==> config.mk <==
export PLATFORM = asap7
export DESIGN_NAME = lsu_mem_ctrl_flat
export DESIGN_NICKNAME = d
export VERILOG_FILES = /design/src/rtl/lsu_mem_ctrl_if.sv /design/src/rtl/lsu_mem_ctrl.sv /design/src/flat_wrapper.sv
export SDC_FILE = /design/constraint.sdc
export NUM_CORES = 1
export LEC_CHECK = 0
export BUFFER_PORTS_ARGS = -buffer_cell BUFx2_ASAP7_75t_R
export CAP_MARGIN = 10
export CORE_MARGIN = 1.5
export CORE_UTILIZATION = 60
export CORNER = TC
export CTS_BUF_LIST = BUFx8_ASAP7_75t_R BUFx16f_ASAP7_75t_R
export CTS_CLUSTER_SIZE = 28
export DETAILED_ROUTE_END_ITERATION = 12
export PLACE_DENSITY = 0.9
export SYNTH_ARGS = -nofsm -noshare
export SYNTH_HDL_FRONTEND = slang
export SYNTH_SLANG_ARGS = --single-unit
export TNS_END_PERCENT = 20
==> constraint.sdc <==
# times in ps, capacitances in fF
create_clock -name i_clk -period 910 [get_ports i_clk]
set_input_delay 182 -clock i_clk [delete_from_list [all_inputs] [get_ports i_clk]]
set_output_delay 182 -clock i_clk [all_outputs]
set_load 1 [all_outputs]
==> src/rtl/lsu_mem_ctrl_if.sv <==
// Core-request, response and single-port memory bus of the load/store controller.
// The slave modport is the controller's view; the master modport is the core/memory side.
interface lsu_mem_ctrl_if #(
  parameter int DATA_WIDTH = 64,
  parameter int ADDR_WIDTH = 10
);
  logic                  i_req_valid;
  logic                  o_req_ready;
  logic                  i_req_we;
  logic [1:0]            i_req_size;
  logic                  i_req_unsigned;
  logic [63:0]           i_req_addr;
  logic [DATA_WIDTH-1:0] i_req_wdata;
  logic                  o_resp_valid;
  logic                  i_resp_ready;
  logic [DATA_WIDTH-1:0] o_resp_rdata;
  logic                  o_resp_misaligned;
  logic [ADDR_WIDTH-1:0] o_mem_addr;
  logic                  o_mem_write_en;
  logic [DATA_WIDTH-1:0] o_mem_write_data;
  logic [DATA_WIDTH-1:0] i_mem_read_data;

  modport slave (
    input  i_req_valid, i_req_we, i_req_size, i_req_unsigned, i_req_addr, i_req_wdata,
    input  i_resp_ready, i_mem_read_data,
    output o_req_ready, o_resp_valid, o_resp_rdata, o_resp_misaligned,
    output o_mem_addr, o_mem_write_en, o_mem_write_data
  );

  modport master (
    output i_req_valid, i_req_we, i_req_size, i_req_unsigned, i_req_addr, i_req_wdata,
    output i_resp_ready, i_mem_read_data,
    input  o_req_ready, o_resp_valid, o_resp_rdata, o_resp_misaligned,
    input  o_mem_addr, o_mem_write_en, o_mem_write_data
  );
endinterface

==> src/rtl/lsu_mem_ctrl.sv <==
// Load/store unit memory controller: one access at a time, read-modify-write for
// stores narrower than a word, sign/zero extension of loads, misalignment trapping.
module lsu_mem_ctrl #(
  parameter int DATA_WIDTH = 64,
  parameter int ADDR_WIDTH = 10
) (
  input  logic          i_clk,
  input  logic          i_arstn,
  lsu_mem_ctrl_if.slave bus
);

  typedef enum logic [1:0] {
    IDLE  = 2'd0,
    READ  = 2'd1,
    WRITE = 2'd2,
    RESP  = 2'd3
  } state_t;

  state_t                state_q, state_d;
  logic                  we_q;
  logic [1:0]            size_q;
  logic                  unsigned_q;
  logic                  misaligned_q;
  logic [ADDR_WIDTH-1:0] addr_q;
  logic [DATA_WIDTH-1:0] wdata_q;
  logic [DATA_WIDTH-1:0] word_q;

  logic                  accept;
  logic                  req_misaligned;
  logic [5:0]            shamt;
  logic [DATA_WIDTH-1:0] shifted;
  logic [DATA_WIDTH-1:0] load_ext;
  logic [7:0]            size_mask;
  logic [7:0]            byte_en;
  logic [DATA_WIDTH-1:0] wdata_shifted;
  logic [DATA_WIDTH-1:0] merged;
  logic                  unused_addr_hi;

  // Address bits above the memory window are dropped; wrap is by truncation.
  assign unused_addr_hi = ^bus.i_req_addr[63:ADDR_WIDTH];

  assign accept = (state_q == IDLE) && bus.i_req_valid;

  always_comb begin
    // NOTE: every always_comb output gets a default first so no path can infer a latch.
    req_misaligned = 1'b0;
    unique case (bus.i_req_size)
      2'd0: req_misaligned = 1'b0;
      2'd1: req_misaligned = bus.i_req_addr[0];
      2'd2: req_misaligned = |bus.i_req_addr[1:0];
      2'd3: req_misaligned = |bus.i_req_addr[2:0];
      default: req_misaligned = 1'b0;
    endcase
  end

  always_comb begin
    state_d = state_q;
    unique case (state_q)
      IDLE:    if (accept) state_d = req_misaligned ? RESP : READ;
      READ:    state_d = we_q ? WRITE : RESP;
      WRITE:   state_d = RESP;
      RESP:    if (bus.i_resp_ready) state_d = IDLE;
      default: state_d = IDLE;
    endcase
  end

  // NOTE: sequential state uses non-blocking assignments so every register samples pre-edge values.
  always_ff @(posedge i_clk or negedge i_arstn) begin
    if (!i_arstn) begin
      state_q      <= IDLE;
      we_q         <= 1'b0;
      size_q       <= 2'd0;
      unsigned_q   <= 1'b0;
      misaligned_q <= 1'b0;
      addr_q       <= '0;
      wdata_q      <= '0;
      word_q       <= '0;
    end else begin
      state_q <= state_d;
      if (accept) begin
        we_q         <= bus.i_req_we;
        size_q       <= bus.i_req_size;
        unsigned_q   <= bus.i_req_unsigned;
        misaligned_q <= req_misaligned;
        addr_q       <= bus.i_req_addr[ADDR_WIDTH-1:0];
        wdata_q      <= bus.i_req_wdata;
      end
      if (state_q == READ) word_q <= bus.i_mem_read_data;
    end
  end

  // Load path: bring the addressed bytes down to bit 0, then extend.
  assign shamt   = {addr_q[2:0], 3'b000};
  assign shifted = word_q >> shamt;

  always_comb begin
    load_ext = shifted;
    unique case (size_q)
      2'd0: load_ext = unsigned_q ? {56'd0, shifted[7:0]}  : {{56{shifted[7]}},  shifted[7:0]};
      2'd1: load_ext = unsigned_q ? {48'd0, shifted[15:0]} : {{48{shifted[15]}}, shifted[15:0]};
      2'd2: load_ext = unsigned_q ? {32'd0, shifted[31:0]} : {{32{shifted[31]}}, shifted[31:0]};
      2'd3: load_ext = shifted;
      default: load_ext = shifted;
    endcase
  end

  // Store path: splice the right-aligned store data into the word read back in READ.
  always_comb begin
    size_mask = 8'h01;
    unique case (size_q)
      2'd0: size_mask = 8'h01;
      2'd1: size_mask = 8'h03;
      2'd2: size_mask = 8'h0F;
      2'd3: size_mask = 8'hFF;
      default: size_mask = 8'h01;
    endcase
  end

  assign byte_en       = size_mask << addr_q[2:0];
  assign wdata_shifted = wdata_q << shamt;

  always_comb begin
    merged = word_q;
    for (int b = 0; b < 8; b++) begin
      if (byte_en[b]) merged[b*8 +: 8] = wdata_shifted[b*8 +: 8];
    end
  end

  assign bus.o_req_ready       = (state_q == IDLE);
  assign bus.o_resp_valid      = (state_q == RESP);
  assign bus.o_resp_misaligned = (state_q == RESP) && misaligned_q;
  assign bus.o_resp_rdata      = ((state_q == RESP) && !misaligned_q && !we_q) ? load_ext : '0;
  assign bus.o_mem_write_en    = (state_q == WRITE);
  assign bus.o_mem_write_data  = (state_q == WRITE) ? merged : '0;
  assign bus.o_mem_addr        = ((state_q == READ) || (state_q == WRITE))
                                 ? {addr_q[ADDR_WIDTH-1:3], 3'b000} : '0;

endmodule

==> src/flat_wrapper.sv <==
// flat-port wrapper written by rule: the top's interface ports become plain ports
module lsu_mem_ctrl_flat 
#(
  parameter int DATA_WIDTH = 64,
  parameter int ADDR_WIDTH = 10
)
  (i_clk, i_arstn, bus_i_req_valid, bus_i_req_we, bus_i_req_size, bus_i_req_unsigned, bus_i_req_addr, bus_i_req_wdata, bus_i_resp_ready, bus_i_mem_read_data, bus_o_req_ready, bus_o_resp_valid, bus_o_resp_rdata, bus_o_resp_misaligned, bus_o_mem_addr, bus_o_mem_write_en, bus_o_mem_write_data);
  lsu_mem_ctrl_if #(.DATA_WIDTH(DATA_WIDTH), .ADDR_WIDTH(ADDR_WIDTH)) bus_i ();
  input  logic i_clk;
  input  logic i_arstn;
  input wire logic [$bits(bus_i.i_req_valid)-1:0] bus_i_req_valid;
  input wire logic [$bits(bus_i.i_req_we)-1:0] bus_i_req_we;
  input wire logic [$bits(bus_i.i_req_size)-1:0] bus_i_req_size;
  input wire logic [$bits(bus_i.i_req_unsigned)-1:0] bus_i_req_unsigned;
  input wire logic [$bits(bus_i.i_req_addr)-1:0] bus_i_req_addr;
  input wire logic [$bits(bus_i.i_req_wdata)-1:0] bus_i_req_wdata;
  input wire logic [$bits(bus_i.i_resp_ready)-1:0] bus_i_resp_ready;
  input wire logic [$bits(bus_i.i_mem_read_data)-1:0] bus_i_mem_read_data;
  output wire logic [$bits(bus_i.o_req_ready)-1:0] bus_o_req_ready;
  output wire logic [$bits(bus_i.o_resp_valid)-1:0] bus_o_resp_valid;
  output wire logic [$bits(bus_i.o_resp_rdata)-1:0] bus_o_resp_rdata;
  output wire logic [$bits(bus_i.o_resp_misaligned)-1:0] bus_o_resp_misaligned;
  output wire logic [$bits(bus_i.o_mem_addr)-1:0] bus_o_mem_addr;
  output wire logic [$bits(bus_i.o_mem_write_en)-1:0] bus_o_mem_write_en;
  output wire logic [$bits(bus_i.o_mem_write_data)-1:0] bus_o_mem_write_data;
  assign bus_i.i_req_valid = bus_i_req_valid;
  assign bus_i.i_req_we = bus_i_req_we;
  assign bus_i.i_req_size = bus_i_req_size;
  assign bus_i.i_req_unsigned = bus_i_req_unsigned;
  assign bus_i.i_req_addr = bus_i_req_addr;
  assign bus_i.i_req_wdata = bus_i_req_wdata;
  assign bus_i.i_resp_ready = bus_i_resp_ready;
  assign bus_i.i_mem_read_data = bus_i_mem_read_data;
  assign bus_o_req_ready = bus_i.o_req_ready;
  assign bus_o_resp_valid = bus_i.o_resp_valid;
  assign bus_o_resp_rdata = bus_i.o_resp_rdata;
  assign bus_o_resp_misaligned = bus_i.o_resp_misaligned;
  assign bus_o_mem_addr = bus_i.o_mem_addr;
  assign bus_o_mem_write_en = bus_i.o_mem_write_en;
  assign bus_o_mem_write_data = bus_i.o_mem_write_data;
  lsu_mem_ctrl #(.DATA_WIDTH(DATA_WIDTH), .ADDR_WIDTH(ADDR_WIDTH)) u_core (.i_clk(i_clk), .i_arstn(i_arstn), .bus(bus_i));
endmodule
# ---- Yosys cells after proc, flatten, opt, wreduce, memory -nomap -nowiden
# Index checks and enable logic that the tools add are counted.
# W data, S select, Z words.
dict set report totals {
  reg_bits 145
  input_bits 200
  output_inout_bits 142
}
dict set report op_classes {
  n_eq_ne 11
  shifts 3
  n_mux 22
  reduce_logical 13
}
# operator n
set ops {}
lappend ops {{$mux W64} 5}
lappend ops {{$pmux W64 S4} 1}
lappend ops {{$mux W8} 8}
lappend ops {{$shl A64 B6 Y64} 1}
lappend ops {{$shr A64 B6 Y64} 1}
lappend ops {{$pmux W8 S4} 1}
lappend ops {{$eq A2 B2 Y1 const B} 6}
lappend ops {{$mux W10} 1}
lappend ops {{$pmux W2 S4} 1}
lappend ops {{$shl A8 B3 Y8} 1}
lappend ops {{$eq A2 B1 Y1 const B} 3}
lappend ops {{$logic_not A2 Y1} 3}
lappend ops {{$mux W2} 3}
lappend ops {{$logic_and A1 B1 Y1} 4}
lappend ops {{$pmux W1 S4} 1}
lappend ops {{$reduce_or A3 Y1} 1}
lappend ops {{$logic_not A1 Y1} 2}
lappend ops {{$ne A2 B1 Y1 const B} 1}
lappend ops {{$ne A2 B2 Y1 const B} 1}
lappend ops {{$reduce_and A2 Y1} 1}
lappend ops {{$reduce_or A2 Y1} 1}
lappend ops {{$logic_or A1 B1 Y1} 1}
lappend ops {{$mux W1} 1}

# ---- Logic depth before layout (Yosys ltp)
# Gate-level depths: netlist of run 1.
dict set report depth {
  ltp_word 5
  ltp_mapped 9
  depth_no_buf 6
}

# ---- Worst setup path after synthesis of run 1
# OpenSTA, ideal clock, no wires.
dict set report synth_path {
  path_type {reg-to-output}
  startpoint {register u_core.addr_q[1]}
  endpoint {output port bus_o_resp_rdata[62]}
  arrival_ps 310.5
  required_ps 728.0
  setup_slack_ps 417.5
  path_stages_with_launch 10
  n_path_buf 3
  path_cell_list {DFFASRHQNx1 > BUFx6f > AND2x4 > OA211x2 > AO21x1 > OA211x2 > BUFx6f > AO221x2 > BUFx6f > OA21x2}
}
dict set report synth_between {
  elab_chain_cells 4
  elab_cells_between_ends 6
  cone_classes {shift: 1; mux: 5}
}
# item line_no
set synth_lines {}
lappend synth_lines {{start: declaration} lsu_mem_ctrl.sv:24} ;# logic [ADDR_WIDTH-1:0] addr_q;
lappend synth_lines {{start signal: assignment} lsu_mem_ctrl.sv:85} ;# addr_q <= bus.i_req_addr[ADDR_WIDTH-1:0];
lappend synth_lines {{$shr A64 B6 Y64 (*)} lsu_mem_ctrl.sv:94} ;# assign shifted = word_q >> shamt;
lappend synth_lines {{$mux W64 (on tied branches)} {lsu_mem_ctrl.sv:101, lsu_mem_ctrl.sv:99, lsu_mem_ctrl.sv:100}}
lappend synth_lines {{$pmux W64 S4 (*)} lsu_mem_ctrl.sv:98} ;# unique case (size_q)
lappend synth_lines {{$mux W64 (*)} lsu_mem_ctrl.sv:132} ;# assign bus.o_resp_rdata = ((state_q == RESP) && !misaligned_q && !we_q) ? load_ext : '0;
lappend synth_lines {{end: declaration} flat_wrapper.sv:21} ;# output wire logic [$bits(bus_i.o_resp_rdata)-1:0] bus_o_resp_rdata;
# Mark *: on every way between the ends. The rest lies on a longest branch, timed or not.

# ---- Worst setup path after layout of run 1
# Same ends and word-level chain as after synthesis.

==> results of run 1 <==
-- worst max-delay path: stages, from the launching register on --
cell and delay, ps:
DFFASRHQNx1 55, BUFx3 62, INVx2 69, AND2x2 80
AO21x1 44, OA211x2 47, AO221x2 79, OA21x2 42
BUFx2 20
-- layout make-up --
cell class	count	area, um2
Clock buffer	17	5.31
Clock inverter	14	1.14
Fill cell	1456	83.0
Inverter	108	4.77
Multi-Input combinational cell	1046	101
Sequential cell	145	55.0
Tap cell	124	3.62
Tie cell	148	6.47
Timing Repair Buffer	298	22.1
-- metal layers --
metal / vias to the layer above / track usage [%] / wire [um]
M3: 1758 / 30.4 / 2470
M2: 8009 / 32.8 / 1500
M5: 2 / 7.11 / 392
M4: 290 / 5.45 / 872
M6: 2 / 0 / 1
M7: - / 0.144 / 4
M1: 5482 / - / -
-- per-stage QoR --
| stage | area [um2] | total power, W |
|---|---|---|
| after CTS | 199 | 0.00183 |
| after global placement | 193 | 0.00159 |
| after floorplan | 178 | 0.00142 |
| final | 199 | 0.00186 |
| after detailed placement | 193 | 0.00160 |
| after global routing | 199 | 0.00190 |
-- power groups by stage --
stage / Combinational, W / Clock (W) / Sequential [W]
after floorplan: 0.00102 / 0 / 0.000403
after global placement: 0.00115 / 0 / 0.000437
after detailed placement: 0.00117 / 0 / 0.000439
after CTS: 0.00117 / 0.000222 / 0.000436
after global routing: 0.00123 / 0.000227 / 0.000443
final: 0.00119 / 0.000222 / 0.000441
-- placed cells by master, fill, tap and decap left out, types with 8 or more instances in the layout --
cell type,n
AND3x1,74
BUFx3,12
INVx1,106
AOI21x1,8
NOR2x1,80
AO21x1,255
TIEHIx1,145
AO221x1,21
AO22x1,11
OA21x2,93
AND2x2,124
OR3x1,13
NAND2x1,183
DFFASRHQNx1,145
OA211x2,160
BUFx16f,16
BUFx2,283
-- kinds of logic (layout without fill, tap and decap cells) --
kind of cell    count (synthesis)  in the layout
compound gates                564            564
buf+inv                       255            437
flops                         145            145
other cells                     2            148
simple gates                  482            482
-- registers in the layout, indices dropped and copies added (netlist names) --
| signal | count |
|---|---|
| u_core.size_q | 2 |
| u_core.misaligned_q | 1 |
| u_core.state_q | 2 |
| u_core.unsigned_q | 1 |
| u_core.we_q | 1 |
| u_core.word_q | 64 |
| u_core.addr_q | 10 |
| u_core.wdata_q | 64 |
-- worst paths after layout --
| kind | from | end | cells past startpoint |
|---|---|---|---|
| worst max-delay path | u_core.addr_q[1] | bus_o_resp_rdata[62] | 8 |
| worst max register to register | u_core.state_q[0] | u_core.word_q[46] | 4 |
| worst min-delay path | u_core.wdata_q[55] | u_core.wdata_q[55] | 2 |
| max in group asynchronous | i_arstn | u_core.wdata_q[45] | 2 |
| worst min register to register | u_core.wdata_q[55] | u_core.wdata_q[55] | 2 |
| min in group asynchronous | i_arstn | u_core.we_q | 1 |
==> impl_metrics.py, run 1 <==
metrics = {
    "run_status": {
        "status": "finished, final reports clean",
    },
    "pwr": {
        "powerDensity_mw_per_mm2": 9330,
        "switchingPower_w": 0.000839,
        "clockPowerShare_pct": 12.0,
        "combPwrFrac_pct": 64.3,
        "sw_frac_of_total_pct": 45.2,
        "p_int_w": 0.00102,
        "ir_drop_mv": 3.75,
        "leakagePower_nw": 154,
        "p_seq_share_pct": 23.7,
    },
    "drt": {
        "post-route-drc-count": 0,
        "postRouteAntennaNets": 0,
        "finalWirelength_um": 5250,
        "first_iter_violations": 715,
        "routedWlPerCell_um": 2.76,
        "routed_via_density": 8.18,
        "vias": 15543,
        "first_pass_iters": 4,
    },
    "critical_path": {
        "cp_max_fo": 43,
        "endpoint_kind": "output port",
        "start_kind": "flip-flop",
        "crit_required_ps": 728,
        "worst_ep_arrival_time_ps": 607,
        "reg2reg_slack_ps": 471,
        "critPathKind": "flip-flop to output port",
    },
    "die": {
        "core_area_um2": 282,
        "die_w_um": 19.9,
        "die-area_um2": 396,
        "ios": 342,
        "rows": 62,
        "die_h_um": 19.9,
        "initial_core_util_pct": 60.8,
    },
    "synth": {
        "synth.avg_cell_area_um2": 0.119,
        "synth_common_cells": "255 x AO21x1, 183 x NAND2x1, 160 x OA211x2",
        "synth_compound_area_share_pct": 34.0,
        "synth_adder_area_share_pct": 0,
        "async_flop_share_pct": 100,
        "synth_most_common_cell": "AO21x1",
        "yosysSeqAreaShare_pct": 32.0,
        "synth_flop_cell": "DFFASRHQNx1",
        "synth.distinct_cells": 33,
        "synth-simple-area-share_pct": 24.7,
        "synth_area_leaders": "DFFASRHQNx1 32%, AO21x1 13%, OA211x2 11%",
        "yosys.area_share.xor_xnor_pct": 0,
        "synth_top_area_share_pct": 32.0,
        "synthCells": 1448,
        "yosysTopAreaCell": "DFFASRHQNx1",
        "syn-cell-area_um2": 172,
        "yosys_warnings": 1,
        "synth_comb_area_leader": "compound AO/OA/AOI/OAI gates",
        "ys_seq_elements": 145,
    },
    "timing": {
        "rsz0062_at_grt": "false",
        "max_freq_ghz": 1.27,
        "skew_ps": 5.94,
        "hold_viol_final": 0,
        "maxSlewViolCount": 0,
        "slew_headroom_pct": 6.26,
        "hold_ws_ps": 73.8,
        "tightest_slew_ps": 300,
        "period_share_pct": 86.7,
        "layout_setup_ws_ps": 121,
        "min_period_ps": 789,
        "setup_viol": 0,
        "timing.setup.tns_ps": 0,
    },
    "job": {
        "maxCapViolCount": 0,
    },
    "clock_tree": {
        "cts_resized": 0,
        "cts_buffer_depth": 2,
        "clk_transition_reported_paths_ps": 13,
        "clock_latency_ps": 79,
        "cts_sinks": 145,
        "cts_tree": "done",
        "postCtsHoldBufs": 0,
        "cts_setup_buffers": 0,
        "cts_buffers": 17,
        "root_buffer": "BUFx8",
        "htreeDepth": 4,
    },
    "global_route": {
        "grt_max_degree": 113,
        "grt_pass1_wl_um": 7530,
        "grtUsageTotal_pct": 15.4,
        "gr-total-overflow": 0,
        "grt_pass1_vias": 13390,
    },
    "min_path": {
        "hold_class": "flip-flop to flip-flop",
    },
    "layout": {
        "antenna_cells": 0,
        "drive_above_1_share_pct": 40.5,
        "final_nets": 1964,
        "fin_cells": 1900,
        "final_util_pct": 70.6,
        "area_growth_pct": 16.0,
    },
    "place": {
        "place_congestion": 0.617,
        "port_buffers": 284,
        "preCtsSetupSlack_ps": 223,
        "place_hpwl_um": 3990,
        "dpl.cell_count": 1869,
    },
}
(Power assumes the default switching activity.)
==> run 2: changes to the inputs <==
--- a/config.mk
+++ b/config.mk
@@ -5,7 +5,6 @@
 export SDC_FILE = /design/constraint.sdc
 export NUM_CORES = 1
 export LEC_CHECK = 0
-export BUFFER_PORTS_ARGS = -buffer_cell BUFx2_ASAP7_75t_R
 export CAP_MARGIN = 10
 export CORE_MARGIN = 1.5
 export CORE_UTILIZATION = 60
@@ -13,7 +12,9 @@
 export CTS_BUF_LIST = BUFx8_ASAP7_75t_R BUFx16f_ASAP7_75t_R
 export CTS_CLUSTER_SIZE = 28
 export DETAILED_ROUTE_END_ITERATION = 12
-export PLACE_DENSITY = 0.9
+export DONT_BUFFER_PORTS = 1
+export GPL_TIMING_DRIVEN = 0
+export PLACE_DENSITY = 0.79
 export SYNTH_ARGS = -nofsm -noshare
 export SYNTH_HDL_FRONTEND = slang
 export SYNTH_SLANG_ARGS = --single-unit
==> run 2 against run 1 <==
Die area did not move. Fmax rose by 26%. Hold slack improved by 1.2 ps. Sequential power barely moved. Clock power rose by 4%. Sequential share of layout area rose by 1.6 points. First-iteration DRC count fell by 16%. Combinational power rose by 4%. Register-to-register slack improved by 120 ps. Design area fell by 5.3%. Largest power group unchanged. Highest routed layer unchanged.
==> impl_metrics.py, run 2 (same netlist as run 1, synthesis figures left out) <==
metrics = {
    "run_status": {
        "status": "finished, final reports clean",
    },
    "timing": {
        "tightest_slew_ps": 266,
        "layout_setup_ws_ps": 283,
        "setup_viol": 0,
        "timing.setup.tns_ps": 0,
        "hold_viol_final": 0,
        "max_freq_ghz": 1.60,
        "period_share_pct": 68.9,
        "skew_ps": 5.64,
        "min_period_ps": 627,
        "slew_headroom_pct": 16.8,
        "rsz0062_at_grt": "false",
        "maxSlewViolCount": 0,
    },
    "clock_tree": {
        "cts_setup_buffers": 0,
        "cts_buffer_depth": 2,
        "cts_buffers": 17,
        "clk_transition_reported_paths_ps": 14,
        "cts_resized": 0,
        "postCtsHoldBufs": 0,
        "cts_tree": "done",
        "cts_sinks": 145,
        "clock_latency_ps": 79,
        "htreeDepth": 4,
        "root_buffer": "BUFx8",
    },
    "drt": {
        "routed_via_density": 8.88,
        "first_iter_violations": 598,
        "dr_wl_m4_um": 1110,
        "wl_m2_um": 1640,
        "post-route-drc-count": 0,
        "first_pass_iters": 4,
        "postRouteAntennaNets": 0,
        "vias": 15542,
        "finalWirelength_um": 5980,
        "wl_m3_um": 2760,
        "routedWlPerCell_um": 3.42,
    },
    "pwr": {
        "sw_frac_of_total_pct": 46.4,
        "p_int_w": 0.00102,
        "leakagePower_nw": 141,
        "ir_drop_mv": 3.44,
        "combPwrFrac_pct": 65.0,
        "powerDensity_mw_per_mm2": 10100,
        "switchingPower_w": 0.000883,
        "clockPowerShare_pct": 12.1,
        "p_seq_share_pct": 23.0,
    },
    "job": {
        "maxCapViolCount": 0,
    },
    "layout": {
        "area_growth_pct": 9.75,
        "final_area_um2": 188,
        "layout_commonest_cell": "AO21x1",
        "drive_above_1_share_pct": 34.9,
        "final_cell_mix": "255 x AO21x1, 183 x NAND2x1, 160 x OA211x2",
        "final_util_pct": 66.8,
        "antenna_cells": 0,
        "largest_registers": "u_core.wdata_q (64), u_core.word_q (64), u_core.addr_q (10)",
        "final_nets": 1813,
    },
    "critical_path": {
        "reg2reg_depth": 5,
        "cp_max_fo": 10,
        "critPathKind": "flip-flop to output port",
        "endpoint_kind": "output port",
        "crit_required_ps": 728,
        "worst_ep_arrival_time_ps": 445,
        "start_kind": "flip-flop",
    },
    "global_route": {
        "gr-total-overflow": 0,
        "grt_pass1_wl_um": 8210,
        "grt_pass1_vias": 13188,
        "grtUsageTotal_pct": 17.5,
        "grt_max_degree": 146,
    },
    "die": {
        "core_area_um2": 282,
        "initial_core_util_pct": 60.8,
        "die_w_um": 19.9,
        "die-area_um2": 396,
        "die_h_um": 19.9,
        "rows": 62,
        "ios": 342,
    },
    "min_path": {
        "hold_depth": 2,
        "hold_class": "flip-flop to flip-flop",
    },
    "place": {
        "place_hpwl_um": 4840,
        "preCtsSetupSlack_ps": 377,
        "placed_area_um2": 182,
        "place_congestion": 0.659,
        "port_buffers": 0,
    },
}
run 2: changes by cell type in the layout (fill, tap and decap cells not counted), sizes merged:
cell / previous run / this run
BUF: 315 / 166
INV: 122 / 121
run 2: power groups by stage:
stage / combinational (W) / clock (W) / sequential, W
floorplan: 0.00102 / 0 / 0.000403
global placement: 0.00119 / 0 / 0.000435
detailed placement: 0.00120 / 0 / 0.000435
CTS: 0.00121 / 0.000229 / 0.000432
global route: 0.00126 / 0.000235 / 0.000439
finish: 0.00124 / 0.000230 / 0.000438
run 2: final cells by class:
cell class,count,area (um2)
Clock inverter,13,1.08
Tie cell,148,6.47
Fill cell,1619,93.7
Multi-Input combinational cell,1046,101
Clock buffer,19,5.66
Sequential cell,145,55.0
Inverter,108,4.74
Tap cell,124,3.62
Buffer,147,11.2
run 2: worst max-delay path: stages (launching register included):
cell and delay (ps):
DFFASRHQNx1 79, BUFx2 44, BUFx2 39, BUFx2 44
BUFx2 42, OA211x2 38, OR3x1 31, OA211x2 39
run 2: through the flow:
stage | total power [W] | cells | hold slack (ps)
after floorplan | 0.00142 | 1594 | 69.7
after global placement | 0.00163 | 1718 | 73.7
after detailed placement | 0.00164 | 1718 | 74.1
after CTS | 0.00187 | 1750 | 73.9
after global routing | 0.00194 | 1750 | 76.1
final | 0.00191 | 1750 | 75.0
run 2: layer usage:
layer  track usage (%)  up-vias  share of wire, %
M6              0.0635        2                 0
M5                7.86        2               7.7
M7              0.0144        -             0.017
M3                34.8     1908                46
M1                   -     5181                 -
M2                36.5     8119                27
M4                6.91      330                19
run 2: worst paths after layout:
check                      slack [ps]                   to               start
max in group asynchronous         741    u_core.wdata_q[8]             i_arstn
setup / recovery                  283  bus_o_resp_rdata[3]    u_core.addr_q[0]
hold reg to reg                    75   u_core.wdata_q[55]  u_core.wdata_q[55]
hold / removal                     75   u_core.wdata_q[55]  u_core.wdata_q[55]
min in group asynchronous          81    u_core.word_q[61]             i_arstn
setup reg to reg                  591    u_core.word_q[32]   u_core.state_q[0]
